This run uses the ASAP7 PDK with modified .lib files. The gates' delay, capacitance and power values were changed, so the results differ from those of the original ASAP7. The other PDK files (.lef, .gds, wire RC) are unchanged.

<file path="src/rtl/my_arb8way16.sv">
// Eight-requester arbiter feeding one 16-bit registered output with valid/ready.
// Round-robin (or fixed priority) winner select, one-hot ack, no overwrite of a pending word.
module my_arb8way16 #(
  parameter bit FIXED_PRIO = 1'b0
) (
  input  logic        clk,
  input  logic        rst_n,
  input  logic [7:0]  req,
  input  logic [15:0] in0,
  input  logic [15:0] in1,
  input  logic [15:0] in2,
  input  logic [15:0] in3,
  input  logic [15:0] in4,
  input  logic [15:0] in5,
  input  logic [15:0] in6,
  input  logic [15:0] in7,
  output logic [7:0]  ack,
  output logic [15:0] out,
  output logic        out_valid,
  input  logic        out_ready,
  output logic [2:0]  grant_sel
);

  // state | meaning
  // EMPTY | r_valid=0, nothing held for the consumer
  // FULL  | r_valid=1, r_out waits for out_ready
  typedef enum logic {EMPTY = 1'b0, FULL = 1'b1} state_t;

  state_t      r_state;
  logic        r_valid;
  logic [15:0] r_out;
  logic [2:0]  r_ptr;
  logic [2:0]  r_grant;

  logic        w_load;
  logic [2:0]  w_win;
  logic        w_found;
  logic [2:0]  w_idx;
  logic [15:0] w_out_next;

  always_comb begin
    w_win   = 3'd0;
    w_found = 1'b0;
    w_idx   = 3'd0;
    if (FIXED_PRIO) begin
      for (int i = 7; i >= 0; i--) begin
        if (req[i]) w_win = 3'(i);
      end
    end else begin
      // search wraps upward from the slot after the last winner
      for (int k = 1; k <= 8; k++) begin
        w_idx = r_ptr + 3'(k);
        if (!w_found && req[w_idx]) begin
          w_win   = w_idx;
          w_found = 1'b1;
        end
      end
    end
  end

  always_comb begin
    w_out_next = 16'h0000;
    case (w_win)
      3'd0: w_out_next = in0;
      3'd1: w_out_next = in1;
      3'd2: w_out_next = in2;
      3'd3: w_out_next = in3;
      3'd4: w_out_next = in4;
      3'd5: w_out_next = in5;
      3'd6: w_out_next = in6;
      3'd7: w_out_next = in7;
      default: w_out_next = 16'h0000;
    endcase
  end

  assign w_load = (req != 8'h00) && (!r_valid || out_ready);
  // gated by rst_n so ack stays low for the whole reset window
  assign ack    = (w_load && rst_n) ? (8'b1 << w_win) : 8'h00;

  always_ff @(posedge clk or negedge rst_n) begin
    if (!rst_n) begin
      r_state <= EMPTY;
      r_valid <= 1'b0;
      r_out   <= 16'h0000;
      r_ptr   <= 3'd7;
      r_grant <= 3'd0;
    end else begin
      case (r_state)
        EMPTY: begin
          if (w_load) begin
            r_state <= FULL;
            r_valid <= 1'b1;
            r_out   <= w_out_next;
            r_ptr   <= w_win;
            r_grant <= w_win;
          end
        end
        FULL: begin
          if (w_load) begin
            r_out   <= w_out_next;
            r_ptr   <= w_win;
            r_grant <= w_win;
          end else if (out_ready) begin
            r_state <= EMPTY;
            r_valid <= 1'b0;
          end
        end
        default: begin
          r_state <= EMPTY;
          r_valid <= 1'b0;
        end
      endcase
    end
  end

  assign out       = r_out;
  assign out_valid = r_valid;
  assign grant_sel = r_grant;

endmodule

</file>
<file path="config.mk">
export PLATFORM = asap7
export DESIGN_NAME = my_arb8way16
export DESIGN_NICKNAME = d
export VERILOG_FILES = /design/src/rtl/my_arb8way16.sv
export SDC_FILE = /design/constraint.sdc
export NUM_CORES = 1
export LEC_CHECK = 0
export BUFFER_PORTS_ARGS = -buffer_cell BUFx3_ASAP7_75t_R
export CAP_MARGIN = 10
export CORE_UTILIZATION = 50
export CORNER = TC
export CTS_CLUSTER_SIZE = 28
export DETAILED_ROUTE_END_ITERATION = 12
export GPL_ROUTABILITY_DRIVEN = 1
export PLACE_DENSITY_LB_ADDON = 0.12
export SETUP_SLACK_MARGIN = 40.0
export SLEW_MARGIN = 10
export SYNTH_ARGS = -nofsm -noshare
export SYNTH_HDL_FRONTEND = slang
export SYNTH_SLANG_ARGS = --single-unit
export TC_NLDM_LIB_FILES = /design/modified/asap7sc7p5t_AO_RVT_TT_nldm_211120.lib /design/modified/asap7sc7p5t_INVBUF_RVT_TT_nldm_220122.lib /design/modified/asap7sc7p5t_OA_RVT_TT_nldm_211120.lib /design/modified/asap7sc7p5t_SIMPLE_RVT_TT_nldm_211120.lib /design/modified/asap7sc7p5t_SEQ_RVT_TT_nldm_220123.lib
</file>
<file path="constraint.sdc">
# times in ps, capacitances in fF
create_clock -name clk -period 470 [get_ports clk]
set_clock_uncertainty 10 [all_clocks]
set_input_delay 0 -clock clk [delete_from_list [all_inputs] [get_ports clk]]
set_output_delay 0 -clock clk [all_outputs]
set_load 1 [all_outputs]
</file>
<file path="asap7_excerpts/config.mk">
# Excerpt of asap7/config.mk
# The design's config.mk overrides what is set with ?=.
export DONT_USE_CELLS          = *x1p*_ASAP7* *xp*_ASAP7*
export DONT_USE_CELLS          += SDF* ICG*
export IO_PLACER_H             ?= M4
export IO_PLACER_V             ?= M5
export MIN_ROUTING_LAYER       ?= M2
export MIN_CLK_ROUTING_LAYER   ?= M4
export MAX_ROUTING_LAYER       ?= M7
</file>
<file path="asap7_excerpts/tech.lef">
# Excerpt of asap7/lef/asap7_tech_1x_201209.lef
LAYER M1
  TYPE ROUTING ;
  DIRECTION VERTICAL ;
  PITCH 0.036 ;
  WIDTH 0.018 ;
END M1
LAYER M2
  TYPE ROUTING ;
  DIRECTION HORIZONTAL ;
  WIDTH 0.018 ;
  PITCH 0.045 0.036 ;
END M2
LAYER M3
  TYPE ROUTING ;
  DIRECTION VERTICAL ;
  PITCH 0.036 ;
  WIDTH 0.018 ;
END M3
LAYER M4
  TYPE ROUTING ;
  DIRECTION HORIZONTAL ;
  PITCH 0.048 ;
  WIDTH 0.024 ;
END M4
LAYER M5
  TYPE ROUTING ;
  DIRECTION VERTICAL ;
  PITCH 0.048 ;
  WIDTH 0.024 ;
END M5
LAYER M6
  TYPE ROUTING ;
  DIRECTION HORIZONTAL ;
  PITCH 0.064 ;
  WIDTH 0.032 ;
END M6
LAYER M7
  TYPE ROUTING ;
  DIRECTION VERTICAL ;
  PITCH 0.064 ;
  WIDTH 0.032 ;
  TYPE ROUTING ;
  DIRECTION VERTICAL ;
END M7
# Excerpt of asap7/lef/asap7sc7p5t_28_R_1x_220121a.lef
SITE asap7sc7p5t
  CLASS CORE ;
  SIZE 0.054 BY 0.270 ;
END asap7sc7p5t
</file>
<file path="asap7_excerpts/setRC.tcl">
# Excerpt of asap7/setRC.tcl
# Resistance in kohm and capacitance in fF, per um of wire. Final timing uses extracted values instead.
set_layer_rc -layer M2 -resistance 4.62311E-02 -capacitance 1.84542E-01
set_layer_rc -layer M3 -resistance 3.63251E-02 -capacitance 1.53955E-01
set_layer_rc -layer M4 -resistance 2.03083E-02 -capacitance 1.89434E-01
set_layer_rc -layer M5 -resistance 1.93005E-02 -capacitance 1.71593E-01
set_layer_rc -layer M6 -resistance 1.18619E-02 -capacitance 1.76146E-01
set_layer_rc -layer M7 -resistance 1.25311E-02 -capacitance 1.47030E-01
set_wire_rc -signal -resistance 3.23151E-02 -capacitance 1.73323E-01
set_wire_rc -clock -resistance 5.13971E-02 -capacitance 1.44549E-01
</file>
<file path="asap7_excerpts/modified/cells.lib">
/* Modified .lib (not the original ASAP7 values) */
/* Excerpt of the modified library that the flow read. Cells: for some kinds of gate, the type with
   the most total area after synthesis (run 1). Some cells of the worst setup path after layout (run
   1) are included. Some of that path's arcs have their delay table, with only the index points near
   the path's slews and loads. Where several tables fit an arc's edges, the slowest sets its delay;
   tables that set no delay on this path are left out. Further tables are examples, with their first
   few index points only. Units and nominal conditions, the same in each file, are given once.
   Everything else is left out. */
/* /design/modified/asap7sc7p5t_AO_RVT_TT_nldm_211120.lib (modified) */
library (asap7sc7p5t_AO_RVT_TT_nldm_211120) {
  delay_model : table_lookup;
  capacitive_load_unit (1,ff);
  leakage_power_unit : "1pW";
  time_unit : "1ps";
  voltage_unit : "1V";
  nom_voltage : 0.7;
  lu_table_template (delay_template_7x7_x1) {
    variable_1 : input_net_transition;
    variable_2 : total_output_net_capacitance;
  }
  cell (AO221x1_ASAP7_75t_R) {
    area : 0.1458;
    leakage_power () {
      value : 163.659;
    }
    pin (Y) {
      direction : output;
      function : "(A1 * A2) + (B1 * B2) + (C)";
      max_capacitance : 46.08;
    }
    pin (A1) {
      direction : input;
      capacitance : 0.533258;
    }
    pin (A2) {
      direction : input;
      capacitance : 0.494495;
    }
    pin (B1) {
      direction : input;
      capacitance : 0.585155;
    }
    pin (B2) {
      direction : input;
      capacitance : 0.547998;
    }
    pin (C) {
      direction : input;
      capacitance : 0.544274;
    }
  }
  cell (AO32x1_ASAP7_75t_R) {
    area : 0.11664;
    pin (Y) {
      direction : output;
      function : "(A1 * A2 * A3) + (B1 * B2)";
      max_capacitance : 46.08;
      timing () {
        related_pin : "A2";
        timing_sense : positive_unate;
        timing_type : combinational;
        when : "(A1 * A3 * B1 * !B2)";
        cell_fall (delay_template_7x7_x1) {
          index_1 ("5, 10");
          index_2 ("0.72, 1.44");
          values ( \
            "24.2818, 27.2478", \
            "25.4606, 28.4252" \
          );
        }
      }
    }
    pin (A1) {
      direction : input;
      capacitance : 0.567711;
    }
    pin (A2) {
      direction : input;
      capacitance : 0.471065;
    }
    pin (A3) {
      direction : input;
      capacitance : 0.52582;
    }
    pin (B1) {
      direction : input;
      capacitance : 0.500648;
    }
    pin (B2) {
      direction : input;
      capacitance : 0.45328;
    }
  }
}
/* /design/modified/asap7sc7p5t_INVBUF_RVT_TT_nldm_220122.lib (modified) */
library (asap7sc7p5t_INVBUF_RVT_TT_nldm_211120) {
  lu_table_template (delay_template_7x7_x1) {
    variable_1 : input_net_transition;
    variable_2 : total_output_net_capacitance;
  }
  cell (BUFx12f_ASAP7_75t_R) {
    area : 0.26244;
    pin (Y) {
      direction : output;
      function : "A";
      max_capacitance : 368.64;
      timing () {
        related_pin : "A";
        timing_sense : positive_unate;
        timing_type : combinational;
        cell_rise (delay_template_7x7_x1) {
          index_1 ("10, 20");
          index_2 ("5.76, 11.52");
          values ( \
            "16.7914, 19.3515", \
            "19.9921, 22.5399" \
          );
        }
      }
    }
    pin (A) {
      direction : input;
      capacitance : 1.85088;
    }
  }
  cell (BUFx2_ASAP7_75t_R) {
    area : 0.0729;
    leakage_power () {
      value : 182.811;
    }
    pin (Y) {
      direction : output;
      function : "A";
      max_capacitance : 92.16;
    }
    pin (A) {
      direction : input;
      capacitance : 0.42208;
    }
  }
  cell (INVx1_ASAP7_75t_R) {
    area : 0.04374;
    leakage_power () {
      value : 77.7614;
    }
    pin (Y) {
      direction : output;
      function : "!A";
      max_capacitance : 46.08;
      timing () {
        related_pin : "A";
        timing_sense : negative_unate;
        timing_type : combinational;
        cell_rise (delay_template_7x7_x1) {
          index_1 ("5, 10, 20");
          index_2 ("0.72, 1.44");
          values ( \
            "3.868, 5.5111", \
            "4.87164, 6.5049", \
            "6.49219, 8.55042" \
          );
        }
      }
    }
    pin (A) {
      direction : input;
      capacitance : 0.471145;
    }
  }
}
/* /design/modified/asap7sc7p5t_OA_RVT_TT_nldm_211120.lib (modified) */
library (asap7sc7p5t_OA_RVT_TT_nldm_211120) {
  lu_table_template (delay_template_7x7_x1) {
    variable_1 : input_net_transition;
    variable_2 : total_output_net_capacitance;
  }
  power_lut_template (power_template_7x7_x1) {
    variable_1 : input_transition_time;
    variable_2 : total_output_net_capacitance;
  }
  cell (OA211x2_ASAP7_75t_R) {
    area : 0.11664;
    pin (Y) {
      direction : output;
      function : "(A1 * B * C) + (A2 * B * C)";
      max_capacitance : 92.16;
      timing () {
        related_pin : "B";
        timing_sense : positive_unate;
        timing_type : combinational;
        when : "(A1 * A2 * C)";
        cell_fall (delay_template_7x7_x1) {
          index_1 ("5, 10");
          index_2 ("2.88, 5.76");
          values ( \
            "26.9784, 31.4138", \
            "28.2059, 32.6151" \
          );
        }
      }
    }
    pin (A1) {
      direction : input;
      capacitance : 0.405116;
    }
    pin (A2) {
      direction : input;
      capacitance : 0.429034;
    }
    pin (B) {
      direction : input;
      capacitance : 0.326864;
    }
    pin (C) {
      direction : input;
      capacitance : 0.335697;
    }
  }
  cell (OA31x2_ASAP7_75t_R) {
    area : 0.2187;
    leakage_power () {
      value : 296.239;
    }
    pin (Y) {
      direction : output;
      function : "(A1 * B1) + (A2 * B1) + (A3 * B1)";
      max_capacitance : 92.16;
      internal_power () {
        related_pin : "B1";
        when : "(!A1 * !A2 * A3)";
        rise_power (power_template_7x7_x1) {
          index_1 ("5, 10, 20");
          index_2 ("1.44, 2.88, 5.76");
          values ( \
            "0.226942, 0.235415, 0.246118", \
            "0.223762, 0.23246, 0.243087", \
            "0.217977, 0.225162, 0.234751" \
          );
        }
      }
    }
    pin (A1) {
      direction : input;
      capacitance : 0.731857;
    }
    pin (A2) {
      direction : input;
      capacitance : 0.735643;
    }
    pin (A3) {
      direction : input;
      capacitance : 0.882821;
    }
    pin (B1) {
      direction : input;
      capacitance : 0.416494;
    }
  }
}
/* /design/modified/asap7sc7p5t_SIMPLE_RVT_TT_nldm_211120.lib (modified) */
library (asap7sc7p5t_SIMPLE_RVT_TT_nldm_211120) {
  lu_table_template (delay_template_7x7_x1) {
    variable_1 : input_net_transition;
    variable_2 : total_output_net_capacitance;
  }
  power_lut_template (power_template_7x7_x1) {
    variable_1 : input_transition_time;
    variable_2 : total_output_net_capacitance;
  }
  cell (AND3x1_ASAP7_75t_R) {
    area : 0.08748;
    leakage_power () {
      value : 106.806;
    }
    pin (Y) {
      direction : output;
      function : "(A * B * C)";
      max_capacitance : 46.08;
      internal_power () {
        related_pin : "C";
        rise_power (power_template_7x7_x1) {
          index_1 ("5, 10");
          index_2 ("0.72, 1.44");
          values ( \
            "0.103842, 0.108372", \
            "0.100427, 0.104749" \
          );
        }
      }
    }
    pin (A) {
      direction : input;
      capacitance : 0.501292;
    }
    pin (B) {
      direction : input;
      capacitance : 0.470063;
    }
    pin (C) {
      direction : input;
      capacitance : 0.469446;
    }
  }
  cell (AND4x2_ASAP7_75t_R) {
    area : 0.11664;
    pin (Y) {
      direction : output;
      function : "(A * B * C * D)";
      max_capacitance : 92.16;
      timing () {
        related_pin : "A";
        timing_sense : positive_unate;
        timing_type : combinational;
        cell_fall (delay_template_7x7_x1) {
          index_1 ("20, 40, 80");
          index_2 ("2.88, 5.76");
          values ( \
            "22.0748, 26.5742", \
            "27.4067, 32.0707", \
            "34.5798, 39.4217" \
          );
        }
      }
    }
    pin (A) {
      direction : input;
      capacitance : 0.504987;
    }
    pin (B) {
      direction : input;
      capacitance : 0.468482;
    }
    pin (C) {
      direction : input;
      capacitance : 0.466381;
    }
    pin (D) {
      direction : input;
      capacitance : 0.480944;
    }
  }
  cell (NAND2x1_ASAP7_75t_R) {
    area : 0.08748;
    leakage_power () {
      value : 107.658;
    }
    pin (Y) {
      direction : output;
      function : "(!A) + (!B)";
      max_capacitance : 46.08;
      timing () {
        related_pin : "A";
        timing_sense : negative_unate;
        timing_type : combinational;
        cell_fall (delay_template_7x7_x1) {
          index_1 ("10, 20");
          index_2 ("0.72, 1.44");
          values ( \
            "4.67053, 5.79852", \
            "5.63745, 6.96468" \
          );
        }
      }
    }
    pin (A) {
      direction : input;
      capacitance : 0.722834;
    }
    pin (B) {
      direction : input;
      capacitance : 0.722942;
    }
  }
  cell (NOR2x2_ASAP7_75t_R) {
    area : 0.1458;
    pin (Y) {
      direction : output;
      function : "(!A * !B)";
      max_capacitance : 92.16;
      timing () {
        related_pin : "A";
        timing_sense : negative_unate;
        timing_type : combinational;
        cell_rise (delay_template_7x7_x1) {
          index_1 ("10, 20, 40, 80");
          index_2 ("2.88, 5.76, 11.52");
          values ( \
            "9.96566, 14.0808, 22.2054", \
            "11.9223, 16.0686, 24.2252", \
            "14.6759, 19.5808, 28.0596", \
            "18.5262, 24.663, 34.7752" \
          );
        }
      }
    }
    pin (A) {
      direction : input;
      capacitance : 1.50602;
    }
    pin (B) {
      direction : input;
      capacitance : 1.59965;
    }
  }
  cell (NOR3x1_ASAP7_75t_R) {
    area : 0.16038;
    leakage_power () {
      value : 74.0119;
    }
    pin (Y) {
      direction : output;
      function : "(!A * !B * !C)";
      max_capacitance : 46.08;
    }
    pin (A) {
      direction : input;
      capacitance : 1.02636;
    }
    pin (B) {
      direction : input;
      capacitance : 0.997004;
    }
    pin (C) {
      direction : input;
      capacitance : 0.963456;
    }
  }
  cell (OR3x1_ASAP7_75t_R) {
    area : 0.08748;
    pin (Y) {
      direction : output;
      function : "(A) + (B) + (C)";
      max_capacitance : 46.08;
      timing () {
        related_pin : "A";
        timing_sense : positive_unate;
        timing_type : combinational;
        cell_fall (delay_template_7x7_x1) {
          index_1 ("10, 20");
          index_2 ("2.88, 5.76");
          values ( \
            "25.0486, 32.1568", \
            "27.0181, 34.1314" \
          );
        }
      }
    }
    pin (A) {
      direction : input;
      capacitance : 0.603339;
    }
    pin (B) {
      direction : input;
      capacitance : 0.564123;
    }
    pin (C) {
      direction : input;
      capacitance : 0.564415;
    }
  }
  cell (OR4x1_ASAP7_75t_R) {
    area : 0.10206;
    leakage_power () {
      value : 124.358;
    }
    pin (Y) {
      direction : output;
      function : "(A) + (B) + (C) + (D)";
      max_capacitance : 46.08;
    }
    pin (A) {
      direction : input;
      capacitance : 0.608098;
    }
    pin (B) {
      direction : input;
      capacitance : 0.562892;
    }
    pin (C) {
      direction : input;
      capacitance : 0.558733;
    }
    pin (D) {
      direction : input;
      capacitance : 0.578577;
    }
  }
  cell (TIEHIx1_ASAP7_75t_R) {
    area : 0.04374;
    leakage_power () {
      value : 0.63132;
    }
    pin (H) {
      direction : output;
      function : "1";
    }
  }
  cell (XNOR2x2_ASAP7_75t_R) {
    area : 0.16038;
    leakage_power () {
      value : 201.056;
    }
    pin (Y) {
      direction : output;
      function : "(A * B) + (!A * !B)";
      max_capacitance : 92.16;
      timing () {
        related_pin : "A";
        timing_sense : positive_unate;
        timing_type : combinational;
        when : "B";
        cell_rise (delay_template_7x7_x1) {
          index_1 ("5, 10, 20");
          index_2 ("1.44, 2.88, 5.76");
          values ( \
            "12.0658, 14.1021, 17.599", \
            "12.702, 14.738, 18.2356", \
            "13.9407, 15.97, 19.4546" \
          );
        }
      }
    }
    pin (A) {
      direction : input;
      capacitance : 1.05047;
    }
    pin (B) {
      direction : input;
      capacitance : 1.01558;
    }
  }
}
/* /design/modified/asap7sc7p5t_SEQ_RVT_TT_nldm_220123.lib (modified) */
library (asap7sc7p5t_SEQ_RVT_TT_nldm_220123) {
  lu_table_template (delay_template_7x7) {
    variable_1 : input_net_transition;
    variable_2 : total_output_net_capacitance;
  }
  power_lut_template (passive_power_template_7x1) {
    variable_1 : input_transition_time;
  }
  cell (DFFASRHQNx1_ASAP7_75t_R) {
    area : 0.37908;
    leakage_power () {
      value : 265.471;
    }
    pin (QN) {
      direction : output;
      function : "IQN";
      max_capacitance : 46.08;
      timing () {
        related_pin : "CLK";
        timing_sense : non_unate;
        timing_type : rising_edge;
        cell_rise (delay_template_7x7) {
          index_1 ("40, 80");
          index_2 ("1.44, 2.88, 5.76");
          values ( \
            "55.7191, 62.8044, 74.5133", \
            "62.2782, 69.3635, 81.0723" \
          );
        }
      }
    }
    pin (CLK) {
      direction : input;
      capacitance : 0.444383;
      internal_power () {
        when : "(!D * !RESETN * !SETN * !QN)";
        rise_power (passive_power_template_7x1) {
          index_1 ("5, 10, 20");
          values ( \
            "0.232302, 0.229774, 0.225528" \
          );
        }
      }
    }
    pin (D) {
      direction : input;
      capacitance : 0.539212;
    }
    pin (RESETN) {
      direction : input;
      capacitance : 0.710198;
    }
    pin (SETN) {
      direction : input;
      capacitance : 1.03627;
    }
    ff (IQN,IQNN) {
      clear : "!SETN";
      clocked_on : "CLK";
      next_state : "!D";
      preset : "!RESETN";
    }
  }
}
</file>
# results with the modified .lib
==> Word-level counts from Yosys, hierarchy flattened <==
Index checks and enable logic that the tools add are counted.
{ "classes": {"add_sub_neg": 7, "order_cmp": 8, "n_eq_ne": 10, "n_shift": 1, "n_mux": 43, "bitwise": 1, "reduce_logical": 21} }
{ "op_table": {"columns": ["op", "n"], "rows": [
  ["case mux 16 bit (8 select lines)", 1],
  ["less-than comparator 3 x 4 -> 1 bit, second input constant", 8],
  ["2-to-1 mux 3 bit", 9],
  ["binary-select mux 1 bit (select 3 bit)", 8],
  ["2-to-1 mux 1 bit", 21],
  ["2-to-1 mux 16 bit", 1],
  ["adder 3 bit, second input constant", 4],
  ["== test 3 bit, second input constant", 4],
  ["logical AND 1 bit", 9],
  ["logical NOT 1 bit", 8],
  ["2-to-1 mux 8 bit", 1],
  ["nonzero test 8 bit", 1],
  ["<< shifter 1 x 3 -> 8 bit, first input constant", 1],
  ["adder 3 x 2 -> 3 bit, second input constant", 2],
  ["== test 3 x 2 -> 1 bit, second input constant", 2],
  ["inequality test 2 bit, second input constant", 3],
  ["case mux 1 bit (2 select lines)", 2],
  ["adder 3 x 1 -> 3 bit, second input constant", 1],
  ["== test 3 x 1 -> 1 bit, second input constant", 1],
  ["logical NOT 3 bit", 1],
  ["AND reduction 3 bit", 1],
  ["logical OR 1 bit", 1],
  ["NOT 1 bit", 1]
]} }
{ "word_totals": {"regBits": 24, "inputBits": 139, "word_cells": 96} }

==> Logic depth before layout (Yosys ltp) <==
Gate-level depths: netlist (run 1).
{ "depth": {"depth_word": 28, "depth_mapped": 14, "depth_no_buf": 10} }

==> Worst setup path before layout (run 1) <==
Ideal clock, no wire load.
{ "synth_path": {"path_kind": "reg2reg", "start": "reg r_ptr[1]", "end": "reg r_out[5], in the netlist out[5]", "arrival_time_ps": 362.9, "required_time_ps": 444.6, "slack_ps": 81.8, "path_stages_with_launch": 14, "n_path_buf": 3, "cell_sequence": "DFFASRHQNx1 AND2x4 AO21x1 AOI221x1 AND4x1 BUFx6f AND4x1 AO221x1 BUFx6f OR2x2 AND2x2 BUFx6f AO221x1 OA31x2"} }
{ "synth_via": {"elab_chain_len": 28, "word_cells_on_any_way": 62} }
{ "synth_rtl": {"columns": ["item", "line", "text"], "rows": [
  ["from (decl)", "32", "logic [2:0] r_ptr;"],
  ["from (signal assigned)", "94", "r_ptr <= w_win;"],
  ["from (signal assigned)", "101", "r_ptr <= w_win;"],
  ["adder 3 x 1 -> 3 bit", "52", "w_idx = r_ptr + 3'(k);"],
  ["binary-select mux 1 bit (select 3 bit)", "53", "if (!w_found && req[w_idx]) begin"],
  ["2-to-1 mux 1 bit (not written as such)", "53", null],
  ["2-to-1 mux 1 bit", "53", null],
  ["logical NOT 1 bit", "53", null],
  ["logical AND 1 bit", "53", null],
  ["2-to-1 mux 1 bit", "53", null],
  ["logical NOT 1 bit", "53", null],
  ["(+12 left out)", null, null],
  ["logical AND 1 bit", "53", null],
  ["2-to-1 mux 1 bit", "53", null],
  ["logical NOT 1 bit", "53", null],
  ["logical AND 1 bit", "53", null],
  ["2-to-1 mux 3 bit *", "53", null],
  ["== test 3 bit, or another cell as far along", "63", "case (w_win)"],
  ["case mux 16 bit (8 select lines) *", "63", null],
  ["2-to-1 mux 16 bit *", "90, 99", null],
  ["to (signal assigned)", "93", "r_out <= w_out_next;"],
  ["to (signal assigned)", "100", "r_out <= w_out_next;"],
  ["to (decl)", "31", "logic [15:0] r_out;"]
]} }
Mark *: on every way between the ends. The rest lies on a longest branch, timed or not. The select of a mux whose other input is x is not followed.
A chain may end at the register's enable or synchronous reset.

==> Worst setup path after layout (run 1) <==
{ "layout_path": {"start": "reg r_ptr[1]", "end": "out ack[5]"} }
{ "layout_via": {"elab_chain_len": 27, "word_cells_on_any_way": 54} }
{ "layout_rtl": {"columns": ["item", "line", "text"], "rows": [
  ["adder 3 x 1 -> 3 bit", "52", null],
  ["binary-select mux 1 bit (select 3 bit)", "53", null],
  ["2-to-1 mux 1 bit (not written as such)", "53", null],
  ["2-to-1 mux 1 bit", "53", null],
  ["logical NOT 1 bit", "53", null],
  ["logical AND 1 bit", "53", null],
  ["2-to-1 mux 1 bit", "53", null],
  ["logical NOT 1 bit", "53", null],
  ["(+11 left out)", null, null],
  ["logical NOT 1 bit", "53", null],
  ["logical AND 1 bit", "53", null],
  ["2-to-1 mux 1 bit", "53", null],
  ["logical NOT 1 bit", "53", null],
  ["logical AND 1 bit", "53", null],
  ["2-to-1 mux 3 bit *", "53", null],
  ["<< shifter 1 x 3 -> 8 bit *", "78", "assign ack = (w_load && rst_n) ? (8'b1 << w_win) : 8'h00;"],
  ["2-to-1 mux 8 bit *", "78", null],
  ["to (decl)", "17", "output logic [7:0] ack,"]
]} }
Marked as above.

==> The excerpt's cells in the synthesized netlist (run 1) <==
{ "synth_cell_usage": {"columns": ["cell_type", "n", "total_area_um2"], "rows": [
  ["DFFASRHQNx1", 24, 9.098],
  ["AND3x1", 72, 6.299],
  ["OA31x2", 13, 2.843],
  ["AO221x1", 16, 2.333],
  ["NAND2x1", 24, 2.100],
  ["OA211x2", 18, 2.100],
  ["OR4x1", 17, 1.735],
  ["NOR3x1", 10, 1.604],
  ["INVx1", 30, 1.312],
  ["OR3x1", 14, 1.225],
  ["BUFx2", 15, 1.094],
  ["AO32x1", 9, 1.050],
  ["XNOR2x2", 4, 0.642],
  ["NOR2x2", 1, 0.146],
  ["AND4x2", 1, 0.117],
  ["TIEHIx1", 1, 0.044],
  ["types not in the excerpt (23)", 144, 15.834],
  ["total", 413, 49.572]
]} }

==> Worst setup path after layout (run 1), arc by arc <==
With extracted wires. A load is pins plus wire; the timer also models wire resistance, so a delay can differ from the table's value at that load.
{ "layout_launch": {"path_kind": "reg2out", "launch_clk_at_ps": 55.8} }
{ "layout_arcs": {"columns": ["cell_type", "arc", "edges", "input_wire_delay_ps", "in_slew_ps", "fanout", "load_fF", "arc_delay_ps"], "rows": [
  ["DFFASRHQNx1", "CLK->QN", "rise->rise", 0.0, 51.2, 8, 5.57, 75.4],
  ["BUFx6f", "A->Y", "rise->rise", 0.3, 52.6, 8, 6.62, 29.1],
  ["NAND2x1", "A->Y", "rise->fall", 1.6, 16.6, 2, 0.86, 5.5],
  ["OA211x2", "B->Y", "fall->fall", 0.1, 5.7, 4, 3.43, 27.9],
  ["OR3x1", "A->Y", "fall->fall", 0.2, 15.6, 6, 4.20, 29.2],
  ["AND4x2", "A->Y", "fall->fall", 0.5, 25.3, 6, 4.61, 26.1],
  ["BUFx3", "A->Y", "fall->fall", 0.2, 18.5, 2, 1.12, 20.8],
  ["AO32x1", "A2->Y", "fall->fall", 0.1, 7.3, 1, 1.30, 27.1],
  ["AO221x1", "C->Y", "fall->fall", 0.2, 13.7, 3, 3.54, 37.5],
  ["NOR2x2", "A->Y", "fall->rise", 0.5, 27.9, 4, 4.32, 15.1],
  ["BUFx12f", "A->Y", "rise->rise", 0.4, 19.0, 15, 11.45, 20.4],
  ["AND2x4", "A->Y", "rise->rise", 4.6, 20.6, 2, 1.29, 18.4],
  ["AND3x1", "C->Y", "rise->rise", 0.1, 7.3, 1, 0.94, 22.1],
  ["BUFx3", "A->Y", "rise->rise", 0.1, 13.5, 1, 1.53, 18.1]
]} }
{ "layout_capture": {"arrival_time_ps": 437.6, "required_time_ps": 460.0, "slack_ps": 22.4} }

# results with the modified .lib
==> results of run 1 <==
cell type report:
type	count	area (µm²)
clock buffer	3	0.219
clock inverter	1	0.0875
fill	326	11.1
inverter	30	1.31
multi-input combinational	326	36.8
sequential	24	9.10
tap	72	2.10
tie	24	1.05
timing repair buffer	419	34.3
flip-flops by register name (all words and copies together) (netlist names):
register / cells
grant_sel: 3
out: 16
out_valid: 1
r_state: 1
r_ptr: 3
cells in the mapped netlist:
| master | instances |
|---|---|
| NOR3x1 | 10 |
| OR4x1 | 17 |
| AOI21x1 | 4 |
| AND2x2 | 27 |
| AO221x1 | 16 |
| XOR2x2 | 2 |
| AND5x1 | 2 |
| DFFASRHQNx1 | 24 |
| OA211x2 | 18 |
| OR2x2 | 1 |
| AND4x2 | 1 |
| NOR2x2 | 1 |
| AO21x2 | 1 |
| BUFx3 | 10 |
| AND4x1 | 10 |
| AOI221x1 | 5 |
| OA21x2 | 21 |
| NAND2x1 | 24 |
| AO32x1 | 9 |
| BUFx6f | 6 |
| AND2x4 | 1 |
| OR3x1 | 14 |
| OAI21x1 | 6 |
| OR5x1 | 2 |
| BUFx2 | 15 |
| AND3x1 | 72 |
| INVx1 | 30 |
| AO21x1 | 24 |
| OA31x2 | 13 |
| AO222x2 | 5 |
| AOI22x1 | 2 |
| XNOR2x2 | 4 |
| OA22x2 | 4 |
| AO22x1 | 3 |
| TIEHIx1 | 1 |
| AOI211x1 | 2 |
| BUFx4f | 2 |
| NAND3x1 | 1 |
| NOR2x1 | 3 |
routing by layer:
layer  wire length, µm  track usage  up-vias
M7                   0            0        -
M6                   0            0        0
M5                 238       0.0542        0
M4                 450       0.0480      271
M3                1200        0.365     1072
M2                 604        0.336     3485
M1                   -            -     2395
worst paths after layout:
path / startpoint / endpoint / slack, ps / cells past startpoint
max: r_ptr[1] / ack[5] / 22 / 13
min: in3[9] / out[9] / -4 / 5
max reg2reg: r_ptr[1] / out[4] / 30 / 14
min reg2reg: grant_sel[0] / grant_sel[0] / 31 / 1
max in group asynchronous: rst_n / r_ptr[0] / 389 / 4
min in group asynchronous: rst_n / r_state / 6 / 4
tightest hold or removal path: cells and delay by family:
kind                   cells  cell delay (ps)
AOI/OAI and AO/OA          2               35
buffers and inverters      3               48
logic make-up (layout without fill, tap and decap cells):
kind of cell              count (synthesis)  in the layout  synth area share
AOI/OAI and AO/OA                       133            134             0.350
xor gates and xnor gates                  6              6            0.0194
buffers and inverters                    63            453            0.0885
DFF                                      24             24             0.184
other                                     1             24          0.000882
and+or+nand+nor                         186            186             0.358
through the flow:
stage / instance area (µm²) / setup WS, ps / cells / hold slack, ps / util
after floorplan: 50.6 / 81.8 / 436 / -32.1 / -
after global placement: 65.3 / 23.9 / 655 / 3.28 / 0.680
after detailed placement: 65.3 / 11.4 / 655 / 3.57 / 0.680
after CTS: 78.1 / 32.3 / 817 / -21.3 / 0.813
after global routing: 85.0 / 18.0 / 899 / -4.16 / 0.885
final: 85.0 / 22.4 / 899 / -3.78 / 0.885
what timing repair did:
item	4_1_cts	5_1_grt
cloned	2	2
endpoints found under the setup margin	26	22
resized for setup	17	13
endpoints found under the hold margin	48	16
hold buffers	138	67
pin swaps	8	11
setup buffers	18	13
==> impl_metrics.env, run 1 <==
export IMPL_critPathMaxStageDelay_ps=75
export IMPL_drc_errors=0
export IMPL_totalWireLength_mm=2.49
export IMPL_die_w_um=12.0
export IMPL_path_common_cell="BUFx3"
export IMPL_hold_class="primary input to register"
export IMPL_cts_buffer_depth=2
export IMPL_core_um2=96.1
export IMPL_setup_violations=0
export IMPL_worst_setup_path_end_kind="output port"
export IMPL_min_period_over_period=0.952
export IMPL_setup_tns_ps=0
export IMPL_mostFrequentLayoutCells="BUFx2 (209), BUFx3 (202), AND3x1 (70)"
export IMPL_io_buffers=166
export IMPL_arrival_ps=438
export IMPL_dieHeight_um=12.0
export IMPL_crit_buf_inv=4
export IMPL_status="finished with violations"
export IMPL_globalplace_congestion=0.610
export IMPL_post_dp_hpwl_mm=1.24
export IMPL_grt_pass1_vias=5808
export IMPL_hold_slack_ps=-3.78
export IMPL_path_cells="BUFx6f > NAND2x1 > OA211x2 > OR3x1 > AND4x2 > BUFx3 > AO32x1 > AO221x1 > NOR2x2 > BUFx12f > AND2x4 > AND3x1 > BUFx3"
export IMPL_syn_to_final_growth_pct=71.5
export IMPL_cts_tree="built"
export IMPL_cts_root_buf="BUFx2"
export IMPL_path_class="register to output port"
export IMPL_rsz0062_at_grt="true"
export IMPL_syn_instance_count=413
export IMPL_clock_fmax_mhz=2230
export IMPL_firstDrtPassIters=6
export IMPL_yosys_warnings=1
export IMPL_grt_total_usage=0.166
export IMPL_clock_sinks=24
export IMPL_synth_seq_cells=24
export IMPL_synth_distinct_cells=39
export IMPL_drt_iter0_markers=295
export IMPL_cp_top_family="simple AND/OR/NAND/NOR gates"
export IMPL_ios=167
export IMPL_cts_buffers=3
export IMPL_die_area_um2=143
export IMPL_synth_area_leader_cell="DFFASRHQNx1"
export IMPL_layout_drive_gt1_share=0.641
export IMPL_worst_setup_path_start_kind="register"
export IMPL_grt_max_degree=36
export IMPL_via_per_inst=8.03
export IMPL_syn_area_um2=49.6
export IMPL_mostFrequentLayoutCell="BUFx2"
export IMPL_clkLatencyLatePin_ps=56
export IMPL_slew_headroom=0.276
export IMPL_violations="negative hold slack"
export IMPL_seq_area_frac_synth=0.184
export IMPL_start_util=0.516
export IMPL_insertedDiodeCount=0
export IMPL_grt_pass1_wl_mm=2.95
export IMPL_htree_levels=1
export IMPL_slowest_stage="DFFASRHQNx1"
export IMPL_routed_via_count=7223
export IMPL_max_cap_violations=0
export IMPL_yosysTopAreaCellShare=0.184
export IMPL_wl_per_cell_um=2.77
export IMPL_syn_area_per_cell_um2=0.120
export IMPL_drtAntennaViolNets=0
export IMPL_yosys_top_cells_area="DFFASRHQNx1 (18%), AND3x1 (13%), OA31x2 (5.7%)"
export IMPL_hold_violations=11
export IMPL_period_minus_slack_ps=448
export IMPL_critical_path_required_ps=460
export IMPL_worstMarginPinSlew_ps=232
export IMPL_drv_slew=0
export IMPL_crit_path_max_fanout=15
export IMPL_clk_pin_slew_ps=52
export IMPL_grt_ovfl_total=0
export IMPL_rows=36
export IMPL_nets=967
Power of run 1 is not shown: default switching activity piles up to over one toggle a cycle in this logic, so the estimate is an artifact.
==> inputs of run 2 (changes only) <==
==> constraint.sdc (replaced) <==
# times in ps, capacitances in fF
create_clock -name clk -period 530 [get_ports clk]
set_clock_uncertainty 10 [all_clocks]
set_input_delay 0 -clock clk [delete_from_list [all_inputs] [get_ports clk]]
set_output_delay 0 -clock clk [all_outputs]
set_load 1 [all_outputs]
# results with the modified .lib
==> run 2 against run 1 <==
Compared with the run above: the run now ends clean; routed wire length fell by 29%; largest cell class unchanged; sequential share of layout area is 1.7 points higher; highest routed layer unchanged; final area is 14% lower; final cell count fell by 15%; first-iteration DRC count down 54%; critical path type is now register to register; clock-buffer cell count did not move; hold slack gained 6.2 ps.
==> impl_metrics.env, run 2 (synthesized netlist as in run 1, its figures left out) <==
export IMPL_crit_path_max_fanout=22
export IMPL_wl_per_cell_um=2.30
export IMPL_layout_drive_gt1_share=0.568
export IMPL_die_area_um2=143
export IMPL_drtAntennaViolNets=0
export IMPL_period_minus_slack_ps=476
export IMPL_worst_setup_path_start_kind="register"
export IMPL_clkLatencyLatePin_ps=48
export IMPL_totalWireLength_mm=1.76
export IMPL_path_class="register to register"
export IMPL_largest_reg_flops=16
export IMPL_critical_path_required_ps=560
export IMPL_fin_ws_ps=54.2
export IMPL_mostFrequentLayoutCells="BUFx3 (175), BUFx2 (114), AND3x1 (70)"
export IMPL_clk_pin_slew_ps=39
export IMPL_mostFrequentLayoutCell="BUFx3"
export IMPL_cts_tree="built"
export IMPL_crit_buf_inv=3
export IMPL_grt_total_usage=0.146
export IMPL_via_per_inst=7.49
export IMPL_io_buffers=166
export IMPL_clock_fmax_mhz=2100
export IMPL_grt_pass1_vias=5472
export IMPL_worst_path_stages=13
export IMPL_r2r_cells=13
export IMPL_cp_top_family="simple AND/OR/NAND/NOR gates"
export IMPL_ios=167
export IMPL_worst_setup_path_end_kind="register"
export IMPL_firstDrtPassIters=4
export IMPL_worstMarginPinSlew_ps=223
export IMPL_cts_buffer_depth=2
export IMPL_setup_violations=0
export IMPL_hold_class="primary input to register"
export IMPL_grt_ovfl_total=0
export IMPL_insertedDiodeCount=0
export IMPL_core_um2=96.1
export IMPL_worstHoldPathCells=4
export IMPL_nets=834
export IMPL_slew_headroom=0.302
export IMPL_clock_sinks=24
export IMPL_path_cells="BUFx3 > NAND2x1 > OA211x2 > OR3x1 > AND4x2 > AND4x1 > OR3x1 > AND3x2 > AND2x2 > AO32x1 > BUFx2 > OA31x2 > BUFx2"
export IMPL_globalplace_congestion=0.593
export IMPL_min_period_over_period=0.898
export IMPL_drv_slew=0
export IMPL_status="complete, no violations"
export IMPL_setup_tns_ps=0
export IMPL_rows=36
export IMPL_cts_root_buf="BUFx2"
export IMPL_die_w_um=12.0
export IMPL_slowest_stage="DFFASRHQNx1"
export IMPL_dieHeight_um=12.0
export IMPL_post_dp_hpwl_mm=1.24
export IMPL_drt_iter0_markers=136
export IMPL_htree_levels=1
export IMPL_start_util=0.516
export IMPL_grt_max_degree=52
export IMPL_hold_violations=0
export IMPL_arrival_ps=506
export IMPL_grt_pass1_wl_mm=2.62
export IMPL_drc_errors=0
export IMPL_critPathMaxStageDelay_ps=66
export IMPL_routed_via_count=5734
export IMPL_cts_buffers=3
export IMPL_max_cap_violations=0
export IMPL_syn_to_final_growth_pct=48.2
export IMPL_post_place_ws_ps=39.8
export IMPL_rsz0062_at_grt="false"
run 2: routing by layer:
metal	up-vias	GRT usage	wire, µm
M2	2944	0.300	519
M1	2128	-	-
M5	0	0.0515	112
M6	0	0	0
M7	-	0	0
M4	107	0.0391	266
M3	555	0.317	860
run 2: cell type report:
cell class | instances | area [µm²]
clock buffers | 3 | 0.219
flip-flops and latches | 24 | 9.10
well taps | 72 | 2.10
clock inverters | 1 | 0.0583
fillers | 499 | 22.6
multi-input cells | 326 | 36.2
inverters | 30 | 1.31
repair buffers | 286 | 23.4
tie cells | 24 | 1.05
run 2: final timing paths:
check                             start            to  slack, ps
setup / recovery               r_ptr[1]       out[12]         54
hold / removal                   req[3]     out_valid          2
setup reg to reg               r_ptr[1]       out[12]         54
hold reg to reg            grant_sel[0]  grant_sel[0]         32
max in group asynchronous         rst_n      r_ptr[2]        441
min in group asynchronous         rst_n       out[10]         13
run 2: per-stage QoR:
stage	cell area (µm²)	hold slack [ps]	std cells	util
floorplan	50.6	-32.1	436	-
global placement	64.6	3.16	646	0.672
detailed placement	64.6	3.73	646	0.672
CTS	73.3	0.339	765	0.763
global route	73.5	1.84	766	0.765
finish	73.5	2.45	766	0.765
run 2: repair_timing:
action                                  4_1_cts  5_1_grt
resized for setup                             1        5
endpoints found under the setup margin        8       17
setup buffers                                 4        0
endpoints found under the hold margin        48        0
gates cloned                                  0        1
hold buffers                                111        0
pin swaps                                     0        1
run 2: worst reg2reg max path, stage by stage (launching register included):
cell         delay (ps)
DFFASRHQNx1          66
BUFx3                42
NAND2x1              12
OA211x2              23
OR3x1                20
AND4x2               44
AND4x1               39
OR3x1                32
AND3x2               50
AND2x2               41
AO32x1               34
BUFx2                20
OA31x2               17
BUFx2                16
Power of run 2 is left out for the same reason.
